--- config.mk ---
export PLATFORM = asap7
export DESIGN_NAME = spike_dispatcher
export DESIGN_NICKNAME = d
export VERILOG_FILES = /design/src/rtl/spike_dispatcher.sv
export SDC_FILE = /design/constraint.sdc
export NUM_CORES = 1
export LEC_CHECK = 0
export ABC_AREA = 0
export BUFFER_PORTS_ARGS = -buffer_cell BUFx4_ASAP7_75t_R
export CORE_MARGIN = 1.2
export CORE_UTILIZATION = 30
export CORNER = BC
export CTS_CLUSTER_DIAMETER = 25
export DETAILED_ROUTE_END_ITERATION = 8
export HOLD_SLACK_MARGIN = 8.0
export SYNTH_ARGS = -nofsm -noshare
export SYNTH_HDL_FRONTEND = slang
export SYNTH_SLANG_ARGS = --single-unit
--- constraint.sdc ---
# times in ps, capacitances in fF
create_clock -name clk -period 1769 [get_ports clk]
set_clock_uncertainty 20 [all_clocks]
set_input_delay 176.9 -clock clk [delete_from_list [all_inputs] [get_ports clk]]
set_output_delay 176.9 -clock clk [all_outputs]
set_load 2 [all_outputs]
--- src/rtl/spike_dispatcher.sv ---
// Spike dispatcher: walks a presynaptic spike frame lowest-index first,
// fetching one weight per set bit and handing it to the accumulator.
module spike_dispatcher #(
  parameter int N     = 256,
  parameter int WIDTH = 32,
  localparam int IDX_W = $clog2(N)
) (
  input  logic                    clk,
  input  logic                    reset,
  input  logic [N-1:0]            spike_vec,
  input  logic                    spike_valid,
  output logic                    spike_ready,
  output logic                    mem_rd_en,
  output logic [IDX_W-1:0]        mem_rd_addr,
  input  logic signed [WIDTH-1:0] mem_rd_data,
  output logic                    out_valid,
  input  logic                    out_ready,
  output logic [IDX_W-1:0]        out_idx,
  output logic signed [WIDTH-1:0] out_weight,
  output logic                    out_last,
  output logic                    frame_done,
  output logic [IDX_W:0]          spike_count
);

  typedef enum logic [2:0] {
    IDLE,
    SCAN,
    FETCH,
    SEND,
    DONE
  } state_e;

  state_e                  state_q, state_d;
  logic [N-1:0]            mask_q, mask_d;
  logic [IDX_W:0]          cnt_q, cnt_d;
  logic [IDX_W-1:0]        addr_q, addr_d;
  logic [IDX_W-1:0]        oidx_q, oidx_d;
  logic signed [WIDTH-1:0] wgt_q, wgt_d;
  logic                    valid_q, valid_d;
  logic                    last_q, last_d;
  logic [IDX_W-1:0]        low_idx;

  // Priority encoder: lowest set bit of the remaining mask
  always_comb begin
    low_idx = '0;
    for (int i = N - 1; i >= 0; i--) begin
      if (mask_q[i]) low_idx = IDX_W'(i);
    end
  end

  // Next-state and output decode
  always_comb begin
    state_d     = state_q;
    mask_d      = mask_q;
    cnt_d       = cnt_q;
    addr_d      = addr_q;
    oidx_d      = oidx_q;
    wgt_d       = wgt_q;
    valid_d     = valid_q;
    last_d      = last_q;
    spike_ready = 1'b0;
    mem_rd_en   = 1'b0;
    mem_rd_addr = addr_q;
    frame_done  = 1'b0;
    unique case (state_q)
      IDLE: begin
        spike_ready = 1'b1;
        if (spike_valid) begin
          mask_d  = spike_vec;
          cnt_d   = '0;
          state_d = SCAN;
        end
      end
      SCAN: begin
        if (mask_q == '0) begin
          state_d = DONE;
        end else begin
          mem_rd_en       = 1'b1;
          mem_rd_addr     = low_idx;
          addr_d          = low_idx;
          mask_d[low_idx] = 1'b0;
          state_d         = FETCH;
        end
      end
      FETCH: begin
        wgt_d   = mem_rd_data;
        oidx_d  = addr_q;
        valid_d = 1'b1;
        last_d  = (mask_q == '0);
        state_d = SEND;
      end
      SEND: begin
        if (out_ready) begin
          valid_d = 1'b0;
          last_d  = 1'b0;
          cnt_d   = cnt_q + 1'b1;
          state_d = SCAN;
        end
      end
      DONE: begin
        frame_done = 1'b1;
        state_d    = IDLE;
      end
      default: state_d = IDLE;
    endcase
  end

  // State and datapath registers
  always_ff @(posedge clk or negedge reset) begin
    if (!reset) begin
      state_q <= IDLE;
      mask_q  <= '0;
      cnt_q   <= '0;
      addr_q  <= '0;
      oidx_q  <= '0;
      wgt_q   <= '0;
      valid_q <= 1'b0;
      last_q  <= 1'b0;
    end else begin
      state_q <= state_d;
      mask_q  <= mask_d;
      cnt_q   <= cnt_d;
      addr_q  <= addr_d;
      oidx_q  <= oidx_d;
      wgt_q   <= wgt_d;
      valid_q <= valid_d;
      last_q  <= last_d;
    end
  end

  assign out_valid   = valid_q;
  assign out_last    = last_q;
  assign out_idx     = oidx_q;
  assign out_weight  = wgt_q;
  assign spike_count = cnt_q;

endmodule

==> results of run 1 <==
==> cells in the final DEF (no fill, tap or decap), types with 21 or more instances in the layout <==
| cell | netlist | final |
|---|---|---|
| BUFx4 | 0 | 352 |
| DFFASRHQNx1 | 318 | 318 |
| TIEHIx1 | 1 | 318 |
| INVx1 | 233 | 233 |
| OR3x1 | 202 | 202 |
| AO22x1 | 187 | 187 |
| NAND2x1 | 178 | 177 |
| NOR2x1 | 162 | 162 |
| AO21x1 | 148 | 147 |
| OA211x2 | 129 | 129 |
| AND2x2 | 116 | 115 |
| AND4x1 | 73 | 73 |
| AND3x1 | 65 | 65 |
| OA21x2 | 52 | 52 |
| OAI21x1 | 47 | 47 |
| AND5x1 | 34 | 34 |
| OR2x2 | 24 | 24 |
| BUFx16f | 0 | 21 |
==> per-stage QoR <==
stage,cells,cell area (um2)
floorplan,2453,299.8
global placement,2975,335.9
detailed placement,2975,335.9
CTS,3011,345.0
global route,3014,346.0
finish,3014,346.0
==> routing by layer <==
metal  track usage  wire (um)  vias to the layer above
M7               0          0                        -
M6               0          0                        0
M5         0.02392        364                        0
M4         0.03139        979                      225
M3          0.1782       4088                     1485
M2          0.2220       3489                    13070
M1               -          -                     8365
==> final cells by class <==
cell class | instances | area (um2)
flip-flops and latches | 318 | 120.5
clock inverters | 12 | 2.129
fillers | 4758 | 593.1
well taps | 283 | 8.252
multi-input cells | 1457 | 145.6
tie cells | 318 | 13.91
repair buffers | 369 | 38.35
inverters | 233 | 10.19
clock buffers | 24 | 6.998
==> state kept, by name, summed over array words and instances (netlist names) <==
| name | count |
|---|---|
| state_q | 3 |
| out_valid | 1 |
| out_weight | 32 |
| out_last | 1 |
| addr_q | 8 |
| mask_q | 256 |
| spike_count | 9 |
| out_idx | 8 |
==> power by group <==
part / internal, W / switching (W)
logic: 0.000416 / 0.000455
clock network: 0.000118 / 0.000113
registers: 0.000452 / 0.000168
total: 0.000986 / 0.000736
==> final timing paths <==
kind	start	end
worst min register to register	addr_q[3]	out_idx[3]
worst min-delay path	addr_q[3]	out_idx[3]
min in group asynchronous	reset	mask_q[65]
worst max-delay path	mask_q[253]	mem_rd_addr[1]
max in group asynchronous	reset	out_weight[26]
worst max register to register	mask_q[253]	mask_q[144]
==> kinds of logic after synthesis <==
family	share of synthesized area
buffers and inverters	0.06970
and+or+nand+nor	0.2708
other	0.0001530
AOI/OAI and AO/OA	0.2361
xor gates and xnor gates	0.001682
DFF	0.4215
==> critical path: cells and delay by family, from the launching register on <==
kind,cells,cell delay [ps]
buf+inv,1,21
compound gates,47,1083
simple gates,2,28
flops,1,49
==> impl_metrics.tcl, run 1 <==
set metrics [dict create \
    setup_viol 0 \
    postSynth.asyncResetShare 1.000 \
    path_clk_slew_ps 15 \
    drt-initial-drc-count 449 \
    cts_setup_buffers 0 \
    synth_top_area_cell "DFFASRHQNx1" \
    numCtsBuffers 20 \
    synth-seq-cells 318 \
    syn_area_per_cell_um2 0.1339 \
    grt_start_max_net_pins 197 \
    critPathArrivalTime_ps 1262 \
    viasPerCell 7.679 \
    slew_viol_final 0 \
    timing_hold_violations_final 0 \
    layout.nets 3009 \
    worst-r2r-setup-slack_ps 404 \
    worstSetupEndpointType "output port" \
    crit_slowest_cell "AO22x2" \
    utilization 0.3684 \
    synth_ff_type "DFFASRHQNx1" \
    ys_types 32 \
    die_h_um 33.27 \
    crit_top_cell "OA211x2" \
    die_x_um 33.27 \
    worst_pin_slew_ps 309.5 \
    dp_slack_ps 373.7 \
    rows 113 \
    hold_path_depth 2 \
    cp-start-kind "flop" \
    netlist.area_leader.share 0.4215 \
    grt_pass1_vias 20306 \
    clk_path_buf_depth 3 \
    r2r_cells 51 \
    area_growth_pct 20.98 \
    power.total_w 0.001723 \
    fin_tns_setup_ps 0 \
    cts_tree "built" \
    drc 0 \
    syn-instance-count 2136 \
    gp_congestion 0.5671 \
    status "complete, no violations" \
    cts-root-buf "BUFx8" \
    synthTopCellsByCount "318 x DFFASRHQNx1, 233 x INVx1, 202 x OR3x1" \
    fin_crit_sh 0.8246 \
    routedWlPerCell_um 2.960 \
    hold_buffers 0 \
    path_max_fanout 63 \
    clock_sinks 318 \
    max-vdd-ir-drop_v 0.002123 \
    cts_resized 0 \
    synth.most_common_cell "DFFASRHQNx1" \
    h-tree-depth 1 \
    rsz0062_at_grt "no" \
    ys_seq_area_frac 0.4215 \
    synth.area.top_cells "DFFASRHQNx1 42%, AO22x1 8.6%, OR3x1 6.2%" \
    yosysWarnings 1 \
    grt_pass1_wl_um 12750 \
    max_slew_margin 0.03293 \
    core-area_um2 939.1 \
    setup_ws_ps 310.4 \
    min_path_type "flop to flop" \
    ant_nets 0 \
    fin_crit_ps 1459 \
    max_stage_delay_ps 63 \
    crit_type "flop to output port" \
    antennaDiodeCount 0 \
    max_cap_violations 0 \
    port_buffers 353 \
    p_leak_nw 170.7 \
    drtPass1Iterations 6 \
    worstSkewPairLatency_ps 73 \
    holdWs_ps 26.04 \
    ios 354 \
    initial_core_util 0.3045 \
    syn_area_um2 286.0 \
    dieArea_um2 1107 \
    track_usage 0.09275 \
    grt_overflow_total 0 \
    cp.required_ps 1572 \
    drt-total-wl_um 8921 \
    post-dp-hpwl_um 6343 \
    drive_gt1_frac 0.2695 \
    fmax_mhz 685.6 \
    power_density_nw_per_um2 4979 \
    vias 23145 \
]
No activity file was read; power rests on OpenSTA's default activity.
==> inputs of run 2 (changes only) <==
--- a/config.mk
+++ b/config.mk
@@ -5,7 +5,7 @@
 export SDC_FILE = /design/constraint.sdc
 export NUM_CORES = 1
 export LEC_CHECK = 0
-export ABC_AREA = 0
+export ABC_AREA = 1
 export BUFFER_PORTS_ARGS = -buffer_cell BUFx4_ASAP7_75t_R
 export CORE_MARGIN = 1.2
 export CORE_UTILIZATION = 30
==> constraint.sdc (replaced) <==
# times in ps, capacitances in fF
create_clock -name clk -period 1520 [get_ports clk]
set_clock_uncertainty 20 [all_clocks]
set_input_delay 152 -clock clk [delete_from_list [all_inputs] [get_ports clk]]
set_output_delay 152 -clock clk [all_outputs]
set_load 2 [all_outputs]
==> run 2 against run 1 <==
  * The run now ends with max-slew violations, negative setup slack unresolved
  * Count of clock-buffer cells in the layout unchanged
  * Highest routed layer is now M7
  * Critical path depth is 81 higher
  * Register-to-register slack got worse by 420 ps
  * Combinational power increased by 100%
  * Largest power group unchanged
  * Critical endpoint is now mem_rd_addr[0]
  * Largest cell class unchanged
==> impl_metrics.tcl, run 2 <==
set metrics [dict create \
    final_cell_area_um2 430.1 \
    final_cell_mix "579 x AOI21x1, 391 x OAI21x1, 365 x INVx1" \
    cp.required_ps 1348 \
    numCtsBuffers 20 \
    yosysWarnings 1 \
    syn_area_per_cell_um2 0.1261 \
    timing_hold_violations_final 0 \
    cp-start-kind "flop" \
    fin_crit_sh 1.103 \
    syn_area_um2 361.2 \
    path_max_fanout 3 \
    crit_top_cell "AOI21x1" \
    drc 0 \
    antennaDiodeCount 0 \
    vias 30154 \
    cts-root-buf "BUFx8" \
    fmax_mhz 596.3 \
    layout.nets 3773 \
    p_leak_nw 220.0 \
    rows 127 \
    synth.area.top_cells "DFFASRHQNx1 33%, AOI21x1 19%, OAI21x1 13%" \
    wl_m4_um 1384 \
    drt-total-wl_um 11530 \
    h-tree-depth 1 \
    postSynth.asyncResetShare 1.000 \
    drtPass1Iterations 4 \
    setup_viol 96 \
    ys_types 28 \
    ant_nets 0 \
    m2Wirelength_um 4423 \
    grt_pass1_vias 26002 \
    synth-seq-cells 318 \
    ys_seq_area_frac 0.3337 \
    violations "max-slew violations, negative setup slack" \
    largest_reg_flops 256 \
    fin_crit_ps 1677 \
    worstSkewPairLatency_ps 78 \
    multiInputGateArea_um2 211.4 \
    initial_core_util 0.3043 \
    path_clk_slew_ps 15 \
    power_density_nw_per_um2 6480 \
    setup_ws_ps -156.9 \
    num-fill-cells 5965 \
    placed_cells 3758 \
    crit_slowest_cell "DFFASRHQNx1" \
    clk_path_buf_depth 3 \
    max_cap_violations 0 \
    post-dp-hpwl_um 8272 \
    syn-instance-count 2865 \
    track_usage 0.09600 \
    final_common_cell "AOI21x1" \
    routedWlPerCell_um 3.024 \
    rsz0062_at_grt "yes" \
    regArea_um2 120.5 \
    stdcell_count 3813 \
    cts_tree "built" \
    synth_top_area_cell "DFFASRHQNx1" \
    dieArea_um2 1376 \
    gp_congestion 0.5882 \
    crit_type "flop to output port" \
    netlist.area_leader.share 0.3337 \
    die_h_um 37.10 \
    drive_gt1_frac 0.1834 \
    hold_buffers 0 \
    worstSetupEndpointType "output port" \
    synth_ff_type "DFFASRHQNx1" \
    holdWs_ps 21.35 \
    slew_viol_final 31 \
    synth.most_common_cell "AOI21x1" \
    max_stage_delay_ps 46 \
    critPathArrivalTime_ps 1505 \
    wl_m3_um 5370 \
    grt_pass1_wl_um 16500 \
    grt_overflow_total 0 \
    worst_pin_slew_ps 346.1 \
    place_area_um2 416.5 \
    status "finished, violations left" \
    max-vdd-ir-drop_v 0.002875 \
    largest_register "mask_q" \
    worst-r2r-setup-slack_ps -15 \
    drt-initial-drc-count 570 \
    grt_start_max_net_pins 106 \
    clock_sinks 318 \
    ios 354 \
    viasPerCell 7.908 \
    min_path_type "flop to flop" \
    max_slew_margin -0.08171 \
    area_growth_pct 19.07 \
    die_x_um 37.10 \
    core-area_um2 1187 \
    synthTopCellsByCount "579 x AOI21x1, 391 x OAI21x1, 370 x INVx1" \
    port_buffers 353 \
]
-- run 2: cell count changes after synthesis, moves of 57 or more --
cell | previous run | this run
AOI21x1 | 10 | 579
OAI21x1 | 47 | 391
AND3x1 | 65 | 322
OR3x1 | 202 | 0
AO22x1 | 187 | 0
INVx1 | 233 | 370
NAND2x1 | 178 | 99
OA211x2 | 129 | 54
AOI22x1 | 1 | 64
NOR2x1 | 162 | 219
-- run 2: per-stage QoR --
| stage | util | setup WS, ps | power, W | setup TNS [ps] |
|---|---|---|---|---|
| after floorplan | - | -20.36 | 0.002146 | -20.36 |
| after global placement | 0.3509 | -81.51 | 0.002448 | -109.2 |
| after detailed placement | 0.3509 | -80.50 | 0.002460 | -106.5 |
| after CTS | 0.3587 | -165.4 | 0.002723 | -295.3 |
| after global routing | 0.3624 | -234.0 | 0.002879 | -18071 |
| final | 0.3624 | -156.9 | 0.002787 | -863.8 |
-- run 2: cell type report --
type	count	share of cell area
multi-input cells	1989	0.4914
flip-flops and latches	318	0.2803
repair buffers	463	0.1168
inverters	371	0.03817
tie cells	318	0.03234
well taps	318	0.02156
clock buffers	24	0.01590
clock inverters	12	0.003492
-- run 2: cell families (layout without fill, tap and decap cells) --
logic type / Yosys count / count (layout) / synth area share
AO/OA/AOI/OAI: 1201 / 1201 / 0.3845
flip-flops: 318 / 318 / 0.3337
buffers and inverters: 557 / 870 / 0.08367
other: 1 / 318 / 0.0001211
AND/OR/NAND/NOR: 788 / 788 / 0.1979
-- run 2: what timing repair did --
action,4_1_cts,5_1_grt
gates resized for setup,8,72
endpoints found under the setup margin,110,257
setup buffers,5,8
cloned,1,6
pin swaps,2,85
-- run 2: per-layer routing --
layer | GRT usage | up-vias | part of all wire
M1 | - | 10765 | -
M2 | 0.2354 | 17116 | 0.38
M3 | 0.1832 | 2021 | 0.47
M4 | 0.03181 | 246 | 0.12
M5 | 0.01876 | 4 | 0.030
M6 | 0 | 2 | 0
M7 | 0 | - | 0.00035
-- run 2: final timing paths --
| check | start | endpoint | cells after the start |
|---|---|---|---|
| min in group asynchronous | reset | mask_q[153] | 1 |
| worst min-delay path | mask_q[23] | mask_q[23] | 1 |
| worst min register to register | mask_q[23] | mask_q[23] | 1 |
| worst max register to register | mask_q[255] | mask_q[153] | 135 |
| max in group asynchronous | reset | spike_count[7] | 4 |
| worst max-delay path | mask_q[255] | mem_rd_addr[0] | 131 |
-- run 2: where the power goes --
| group | switching, W | internal (W) |
|---|---|---|
| combinational | 0.00107 | 0.000692 |
| clock | 0.000130 | 0.000132 |
| sequential | 0.000210 | 0.000557 |
| total | 0.00141 | 0.00138 |
-- run 2: critical path, delay by kind of cell, from the launching register on --
kind	cells	cell delay (ps)
AOI/OAI and AO/OA	128	1335
and+or+nand+nor	1	10
DFF	1	46
buffers and inverters	2	25
==> inputs of run 3 (changes only) <==
--- a/config.mk
+++ b/config.mk
@@ -7,12 +7,15 @@
 export LEC_CHECK = 0
 export ABC_AREA = 1
 export BUFFER_PORTS_ARGS = -buffer_cell BUFx4_ASAP7_75t_R
+export CELL_PAD_IN_SITES_DETAIL_PLACEMENT = 2
+export CELL_PAD_IN_SITES_GLOBAL_PLACEMENT = 2
 export CORE_MARGIN = 1.2
 export CORE_UTILIZATION = 30
 export CORNER = BC
 export CTS_CLUSTER_DIAMETER = 25
 export DETAILED_ROUTE_END_ITERATION = 8
 export HOLD_SLACK_MARGIN = 8.0
+export PLACE_DENSITY_LB_ADDON = 0.1
 export SYNTH_ARGS = -nofsm -noshare
 export SYNTH_HDL_FRONTEND = slang
 export SYNTH_SLANG_ARGS = --single-unit
==> run 3 against run 2 <==
  * The flow still finishes with violations (max-slew violations, negative setup slack)
  * Critical endpoint unchanged
  * Register-to-register slack worse by 8 ps
  * Worst setup slack worse by 1.2 ps
  * Cell area up 0.19%
  * Global-route usage up 1.0 points
  * Combinational power about the same
  * Critical path type unchanged
  * Count of clock-buffer cells in the layout up 5
  * Die area unchanged
  * Sequential share of layout area down 0.054 points
  * Critical path depth unchanged
  * Core utilization up 0.070 points
==> impl_metrics.tcl, run 3 (synthesized netlist as in run 2, its figures left out) <==
set metrics [dict create \
    fin_tns_setup_ps -1885 \
    grt_pass1_vias 28438 \
    min_path_type "flop to flop" \
    gp_congestion 0.5793 \
    crit_slowest_cell "DFFASRHQNx1" \
    timing.rr.end "mask_q[92]" \
    crit_type "flop to output port" \
    r2r_cells 136 \
    core-area_um2 1187 \
    clkPwrFrac 0.096 \
    rows 127 \
    slew_viol_final 46 \
    power_density_nw_per_um2 6509 \
    grt-busiest-layer "M2" \
    holdWs_ps 21.50 \
    dieArea_um2 1376 \
    track_usage 0.1064 \
    fin_crit_ps 1678 \
    grt_start_max_net_pins 116 \
    swShare 0.5072 \
    comb_power_share 0.630 \
    grtUsagem3 0.2180 \
    seqPwrFrac 0.274 \
    final_common_cell "AOI21x1" \
    antennaDiodeCount 0 \
    layout.nets 3787 \
    hold_path_depth 1 \
    grtUsagem2 0.2579 \
    grt_pass1_wl_um 18280 \
    timing_hold_violations_final 0 \
    post-dp-hpwl_um 9262 \
    violations "max-slew violations, negative setup slack" \
    path_clk_slew_ps 15 \
    viasPerCell 7.931 \
    setup_ws_ps -158.1 \
    area_growth_pct 19.30 \
    reg2reg_from "mask_q[255]" \
    max_cap_violations 0 \
    h-tree-depth 1 \
    worstSkewPairLatency_ps 75 \
    fin_crit_sh 1.104 \
    worst_pin_slew_ps 358.3 \
    cts_tree "built" \
    hold_start "mask_q[27]" \
    p_leak_nw 221.0 \
    status "finished, violations left" \
    worstSetupEndpointType "output port" \
    cp-start-kind "flop" \
    largest_register "mask_q" \
    routedWlPerCell_um 3.306 \
    drc 0 \
    max_slew_margin -0.1197 \
    grt_overflow_total 0 \
    cts-root-buf "BUFx8" \
    fmax_mhz 595.9 \
    drt-initial-drc-count 611 \
    clk_path_buf_depth 3 \
    numCtsBuffers 21 \
    port_buffers 353 \
    largest_reg_flops 256 \
    drtPass1Iterations 4 \
    ant_nets 0 \
    max-vdd-ir-drop_v 0.001773 \
    p_sw_w 0.001423 \
    die_x_um 37.10 \
    cp.required_ps 1348 \
    critPathArrivalTime_ps 1506 \
    die_h_um 37.10 \
    drt-total-wl_um 12640 \
    drive_gt1_frac 0.1863 \
    final_cell_mix "579 x AOI21x1, 391 x OAI21x1, 365 x INVx1" \
    max_stage_delay_ps 46 \
    rsz0062_at_grt "yes" \
    setup_viol 152 \
    ios 354 \
    initial_core_util 0.3043 \
    worstHoldEndpoint "mask_q[27]" \
    clock_sinks 318 \
    worst-r2r-setup-slack_ps -22 \
    use_m4 0.02455 \
    internal_power_w 0.001382 \
    path_max_fanout 2 \
    crit_top_cell "AOI21x1" \
    vias 30329 \
]
run 3: worst max path at each step:
stage                start              to  depth (start not counted)
2_1_floorplan  mask_q[255]  mem_rd_addr[0]                        130
3_3_place_gp   mask_q[255]  mem_rd_addr[0]                        131
3_5_place_dp   mask_q[255]  mem_rd_addr[0]                        131
4_1_cts        mask_q[255]  mem_rd_addr[0]                        131
5_1_grt        mask_q[255]  mem_rd_addr[0]                        131
6_report       mask_q[255]  mem_rd_addr[0]                        131
run 3: per-layer routing:
| layer | part of all wire | wire, um |
|---|---|---|
| M4 | 0.071 | 899 |
| M3 | 0.49 | 6204 |
| M2 | 0.41 | 5239 |
| M5 | 0.023 | 296 |
| M6 | 0.00024 | 3 |
| M7 | 0 | 0 |
run 3: final cells by class:
type | count | area, um2
Fill cell | 7002 | 756.0
Tie cell | 318 | 13.91
Multi-Input combinational cell | 1989 | 211.4
Clock inverter | 5 | 0.4666
Timing Repair Buffer | 476 | 51.32
Inverter | 371 | 16.42
Tap cell | 318 | 9.273
Clock buffer | 29 | 7.611
Sequential cell | 318 | 120.5
run 3: worst max-delay path, delay by kind of cell, from the launching register on:
kind / cells / cell delay, ps
AOI/OAI and AO/OA: 128 / 1335
buffers and inverters: 2 / 24
DFF: 1 / 46
and+or+nand+nor: 1 / 9
run 3: timing repair:
| action | CTS | global route |
|---|---|---|
| endpoints found under the setup margin | 151 | 258 |
| hold endpoints to repair | 0 | 0 |
| hold buffers | 0 | 0 |
| setup buffers | 3 | 11 |
| resized for setup | 39 | 39 |
| pin swaps | 31 | 79 |
| cloned | 4 | 4 |
run 3: power by group through the flow:
stage | sequential (W) | combinational, W | clock [W]
6_report | 0.000769 | 0.00177 | 0.000269
5_1_grt | 0.000782 | 0.00185 | 0.000282
4_1_cts | 0.000769 | 0.00174 | 0.000273
3_5_place_dp | 0.000774 | 0.00172 | 0
3_3_place_gp | 0.000773 | 0.00170 | 0
2_1_floorplan | 0.000745 | 0.00140 | 0
run 3: per-stage QoR:
stage | utilization | area (um2) | power, W | setup WS (ps) | cells
6_report | 0.3631 | 430.9 | 0.002805 | -158.1 | 3824
5_1_grt | 0.3631 | 430.9 | 0.002916 | -245.4 | 3824
4_1_cts | 0.3606 | 428.0 | 0.002778 | -171.2 | 3811
3_5_place_dp | 0.3521 | 417.9 | 0.002493 | -91.24 | 3770
3_3_place_gp | 0.3518 | 417.6 | 0.002472 | -90.31 | 3769
2_1_floorplan | - | 375.1 | 0.002146 | -20.36 | 3182
